`src/rtl/prng_period_monitor.sv`:
```
// Measures the repeat period of an upstream PRNG stream relative to the first sample after a seed load.
// Optional exponent histogram is enabled by defining PRNG_PERIOD_MONITOR_EXP_HIST_EN.
module prng_period_monitor #(
    parameter int unsigned N          = 8,
    parameter int unsigned MAX_CYCLES = 300,
    parameter int unsigned CNT_W      = 32
) (
    input  logic             clk,
    input  logic             reset,
    input  logic             load_seed,
    input  logic [N-1:0]     prng_data,
    input  logic             prng_done,
    output logic [N-1:0]     first_value,
    output logic [CNT_W-1:0] period_count,
    output logic             period_found,
    output logic             timeout,
    output logic             busy,
    input  logic [2:0]       hist_sel,
    output logic [15:0]      hist_count
);

    localparam int unsigned HIST_BINS = 8;
    localparam int unsigned HIST_W    = 16;
    localparam int unsigned EXP_W     = 3;

    typedef enum logic [2:0] {
        S_IDLE,
        S_ARM,
        S_RUN,
        S_FOUND,
        S_TIMEOUT
    } state_e;

    state_e           state_q, state_d;
    logic [N-1:0]     first_q, first_d;
    logic [CNT_W-1:0] cnt_q, cnt_d;
    logic [CNT_W-1:0] cnt_inc;
    logic             found_q, found_d;
    logic             timeout_q, timeout_d;
    logic             busy_q, busy_d;
    logic             max_hit;
    logic             hist_clr;
    logic             hist_inc;

    // Saturating increment; the limit compare uses the post-increment value
    assign cnt_inc = (&cnt_q) ? cnt_q : cnt_q + CNT_W'(1);
    assign max_hit = (cnt_inc == CNT_W'(MAX_CYCLES));

    always_ff @(posedge clk or posedge reset) begin
        if (reset) begin
            state_q   <= S_IDLE;
            first_q   <= '0;
            cnt_q     <= '0;
            found_q   <= 1'b0;
            timeout_q <= 1'b0;
            busy_q    <= 1'b0;
        end else begin
            state_q   <= state_d;
            first_q   <= first_d;
            cnt_q     <= cnt_d;
            found_q   <= found_d;
            timeout_q <= timeout_d;
            busy_q    <= busy_d;
        end
    end

    always_comb begin
        state_d   = state_q;
        first_d   = first_q;
        cnt_d     = cnt_q;
        found_d   = found_q;
        timeout_d = timeout_q;
        hist_clr  = 1'b0;
        hist_inc  = 1'b0;

        if (load_seed) begin
            // The sample coincident with the seed load is deliberately dropped
            state_d   = S_ARM;
            first_d   = '0;
            cnt_d     = '0;
            found_d   = 1'b0;
            timeout_d = 1'b0;
            hist_clr  = 1'b1;
        end else if (prng_done) begin
            case (state_q)
                S_ARM: begin
                    first_d  = prng_data;
                    cnt_d    = '0;
                    state_d  = S_RUN;
                    hist_inc = 1'b1;
                end
                S_RUN: begin
                    cnt_d    = cnt_inc;
                    hist_inc = 1'b1;
                    // A match outranks the limit on the same sample
                    if ((prng_data == first_q) && (cnt_inc >= CNT_W'(2))) begin
                        state_d = S_FOUND;
                        found_d = 1'b1;
                    end else if (max_hit) begin
                        state_d   = S_TIMEOUT;
                        timeout_d = 1'b1;
                    end
                end
                default: begin
                end
            endcase
        end

        busy_d = (state_d == S_ARM) || (state_d == S_RUN);
    end

    assign first_value  = first_q;
    assign period_count = cnt_q;
    assign period_found = found_q;
    assign timeout      = timeout_q;
    assign busy         = busy_q;

`ifdef PRNG_PERIOD_MONITOR_EXP_HIST_EN
    logic [HIST_W-1:0] bins_q [HIST_BINS];
    logic [EXP_W-1:0]  exp_idx;

    // Exponent field of the 1-3-(N-4) sign/exponent/mantissa format
    assign exp_idx = prng_data[N-2:N-4];

    always_ff @(posedge clk or posedge reset) begin
        if (reset) begin
            for (int unsigned i = 0; i < HIST_BINS; i++) begin
                bins_q[i] <= '0;
            end
        end else if (hist_clr) begin
            for (int unsigned i = 0; i < HIST_BINS; i++) begin
                bins_q[i] <= '0;
            end
        end else if (hist_inc && (bins_q[exp_idx] != '1)) begin
            bins_q[exp_idx] <= bins_q[exp_idx] + HIST_W'(1);
        end
    end

    assign hist_count = bins_q[hist_sel];
`else
    logic hist_unused;

    assign hist_unused = ^{hist_sel, hist_clr, hist_inc};
    assign hist_count  = '0;
`endif

endmodule
```
`config.mk`:
```
export PLATFORM = asap7
export DESIGN_NAME = prng_period_monitor
export DESIGN_NICKNAME = d
export VERILOG_FILES = /design/src/rtl/prng_period_monitor.sv
export SDC_FILE = /design/constraint.sdc
export NUM_CORES = 1
export LEC_CHECK = 0
export ABC_AREA = 1
export ABC_CLOCK_PERIOD_IN_PS = 340
export BUFFER_PORTS_ARGS = -buffer_cell BUFx4_ASAP7_75t_R
export CAP_MARGIN = 0
export CORE_MARGIN = 1.5
export CORE_UTILIZATION = 59
export CORNER = BC
export CTS_BUF_LIST = BUFx4_ASAP7_75t_R
export DETAILED_ROUTE_END_ITERATION = 6
export HOLD_SLACK_MARGIN = 15.0
export PLACE_DENSITY_LB_ADDON = 0.05
export SLEW_MARGIN = 20
export SYNTH_ARGS = -nofsm -noshare
export SYNTH_HDL_FRONTEND = slang
export SYNTH_SLANG_ARGS = --single-unit
```
`constraint.sdc`:
```
# times in ps, capacitances in fF
create_clock -name clk -period 340 [get_ports clk]
set_input_delay 68 -clock clk [delete_from_list [all_inputs] [get_ports clk]]
set_output_delay 68 -clock clk [all_outputs]
set_load 2 [all_outputs]
```
==> flow_metrics.env <==
export IMPL_status="finished, final reports clean"
export IMPL_power_leakage_uw=0.0407
export IMPL_yosys_area_top_type="DFFASRHQNx1"
export IMPL_worst_ep_arrival_time_ps=361
export IMPL_path_clk_slew_ps=21
export IMPL_cts_buffer_depth=2
export IMPL_hold_class="in2reg"
export IMPL_synth_top_area_share_pct=30.1
export IMPL_timing_setup_tns_ps=0
export IMPL_wl_m4_um=130
export IMPL_ys_seq_area_share_pct=30.1
export IMPL_rsz0062_at_grt="false"
export IMPL_worst_setup_path_end_kind="flop"
export IMPL_num_fill_cells=537
export IMPL_holdPathEnd="timeout"
export IMPL_dp_slack_ps=14.0
export IMPL_n_antenna_cell=0
export IMPL_syn_area_per_cell_um2=0.117
export IMPL_timing_final_crit_share_pct=96.9
export IMPL_tightest_slew_ps=123
export IMPL_ir_drop_mv=1.97
export IMPL_maxCapViolCount=0
export IMPL_grt_max_degree=47
export IMPL_drt_m2_wl_um=425
export IMPL_finalHoldViolations=0
export IMPL_setup_viol=0
export IMPL_ant_nets=0
export IMPL_synth_most_common_cell="INVx1"
export IMPL_grt_total_usage_pct=9.60
export IMPL_slew_viol_final=0
export IMPL_dieArea_um2=167
export IMPL_power_density_cell_area_mw_per_mm2=4480
export IMPL_drtPass1Iterations=5
export IMPL_drt_iter0_drc=102
export IMPL_routed_wl_mm=1.29
export IMPL_numPortBuffers=54
export IMPL_die_height_um=12.9
export IMPL_core_area_um2=96.1
export IMPL_num_rows=36
export IMPL_grt_pass1_vias=4154
export IMPL_cp_slowest_stage_delay_ps=47
export IMPL_start_kind="flop"
export IMPL_cts_tree="done"
export IMPL_yosys_top_cells_area="DFFASRHQNx1 30%, NAND2x1 13%, NOR2x1 12%"
export IMPL_overflow=0
export IMPL_routed_top_layer="M5"
export IMPL_synth_area_um2=57.9
export IMPL_dp_hpwl_mm=1.05
export IMPL_r2r_end="busy"
export IMPL_timing_setup_critical_path_class="reg2reg"
export IMPL_ys_flop_type="DFFASRHQNx1"
export IMPL_cp_max_fo=9
export IMPL_timing_rr_start="period_count[26]"
export IMPL_ys_types=29
export IMPL_fin_crit_ps=330
export IMPL_htreeDepth=2
export IMPL_hold_path_depth=2
export IMPL_pin_count=74
export IMPL_drive_above_1_share_pct=24.0
export IMPL_drc=0
export IMPL_synthTopCellsByCount="92 x INVx1, 86 x NAND2x1, 79 x NOR2x1, 46 x DFFASRHQNx1, 30 x BUFx2"
export IMPL_routedWlPerCell_um=1.86
export IMPL_max_slew_margin_pct=61.5
export IMPL_crit_slowest_cell="DFFASRHQNx1"
export IMPL_via_per_inst=6.44
export IMPL_clockRootBuffer="BUFx4"
export IMPL_path_cells="NOR2x1, NAND2x1, NOR2x1, NAND2x1, NOR2x2, BUFx6f, INVx3, BUFx3, NAND2x1, NOR2x1, AND3x1, NAND2x1, OAI21x1, AOI21x1, OAI21x1, NAND2x2, AOI21x1"
export IMPL_start_util_pct=60.3
export IMPL_synth_warning_count=1
export IMPL_ys_async_sr_fraction_pct=100
export IMPL_dr_wl_m3_um=694
export IMPL_ys_seq_elements=46
export IMPL_cts_made_buffers=5
export IMPL_synth_cells=493
export IMPL_worst_hold_slack_ps=35.3
export IMPL_clock_sinks=46
export IMPL_clock_latency_ps=45
export IMPL_num_vias=4462
export IMPL_ff2ff_setup_slack_ps=10
export IMPL_grt_pass1_wl_mm=2.06
export IMPL_cpMostUsedCell="NAND2x1"
export IMPL_holdBufCountCts=0
export IMPL_die_x_um=12.9
export IMPL_cp_required_ps=371
export IMPL_fin_worst_skew_ps=3.97
export IMPL_clock_fmax_mhz=3030
export IMPL_areaGrowthSynthToFinish_pct=20.6
export IMPL_gp_congestion=0.548
export IMPL_fin_nets=635
export IMPL_hold_start="load_seed"
export IMPL_rr_worst_depth=17
export IMPL_timing_final_ws_setup_ps=10.4
-- cell usage in the layout, fill, tap and decap left out --
cell         Yosys  final
DFFASRHQNx1     46     46
XOR2x2          21     21
NAND2x1         86     86
OA21x2           1      1
INVx2            2      3
NAND3x1          8      8
OAI22x1         14     14
BUFx6f           1      3
TIELOx1          1     16
AO21x1           5      5
AND3x1           6      6
INVx3            2      3
NOR2x1          79     78
NOR2x2           5      6
OAI21x1         22     22
INVx5            0      1
AND5x1           1      1
OR2x2            1      1
OR3x1            1      1
INVx1           92     92
AND2x2           9      9
BUFx3            0     36
NOR3x1           1      1
NAND2x2          6      6
AO32x1          25     25
TIEHIx1          1     46
BUFx4            0     59
OR4x1            3      3
AOI21x1         22     22
-- logic make-up after synthesis --
group | synth area share, %
and+or+nand+nor | 33.5
xor gates and xnor gates | 5.82
DFF | 30.1
buffers and inverters | 12.1
AOI/OAI and AO/OA | 18.4
other | 0.151
-- cell type report --
cell class | instances | area [um2] | share of cell area (%)
Multi-Input combinational cell | 316 | 33.4 | 47.9
Clock buffer | 5 | 0.510 | 0.731
Clock inverter | 3 | 0.233 | 0.334
Sequential cell | 46 | 17.4 | 25.0
Tie cell | 62 | 2.71 | 3.88
Tap cell | 72 | 2.10 | 3.01
Timing Repair Buffer | 93 | 9.10 | 13.0
Inverter | 96 | 4.29 | 6.14
-- metal layers --
metal  GRT usage [%]  vias up
M7                 0        -
M6                 0        0
M5              2.09        0
M4              2.66       49
M3              21.6      293
M2              19.9     2403
M1                 -     1717
-- registers in the layout, indices dropped and copies added, names as in the netlist --
name          count
busy              1
first_value       8
period_count     32
period_found      1
state_q           3
timeout           1
-- worst max path at each step --
| stage | start | endpoint | slack [ps] |
|---|---|---|---|
| floorplan | period_count[0] | busy | 22 |
| CTS | period_count[4] | busy | 11 |
| global route | period_count[26] | busy | 0.7 |
| global placement | period_count[0] | busy | 16 |
| finish | period_count[26] | busy | 10 |
| detailed placement | period_count[4] | busy | 14 |
-- where the power goes --
part,total [uW],internal (uW),switching (uW)
Combinational,73.7,28.9,44.8
Sequential,126,123,3.67
Clock,113,40.5,72.0
-- metrics by stage --
stage / area, um2 / util, % / power, uW / std cells
3_5_place_dp: 68.4 / 71.2 / 204 / 678
4_1_cts: 69.2 / 72.0 / 315 / 686
3_3_place_gp: 68.4 / 71.2 / 203 / 678
6_report: 69.8 / 72.7 / 313 / 693
5_1_grt: 69.8 / 72.7 / 324 / 693
2_1_floorplan: 60.5 / - / 189 / 553
-- critical path, delay by kind of cell, from the launching register on --
family          cells  cell delay (ps)
simple gates       10              161
buf+inv             3               57
compound gates      4               46
flops               1               47
-- repair_timing --
| item | 4_1_cts | 5_1_grt |
|---|---|---|
| endpoints found under the hold margin | 0 | 0 |
| setup endpoints to repair | 0 | 1 |
| gates resized for setup | 0 | 1 |
| setup buffers | 0 | 7 |
Note: power is estimated with default switching activity, not from simulation.
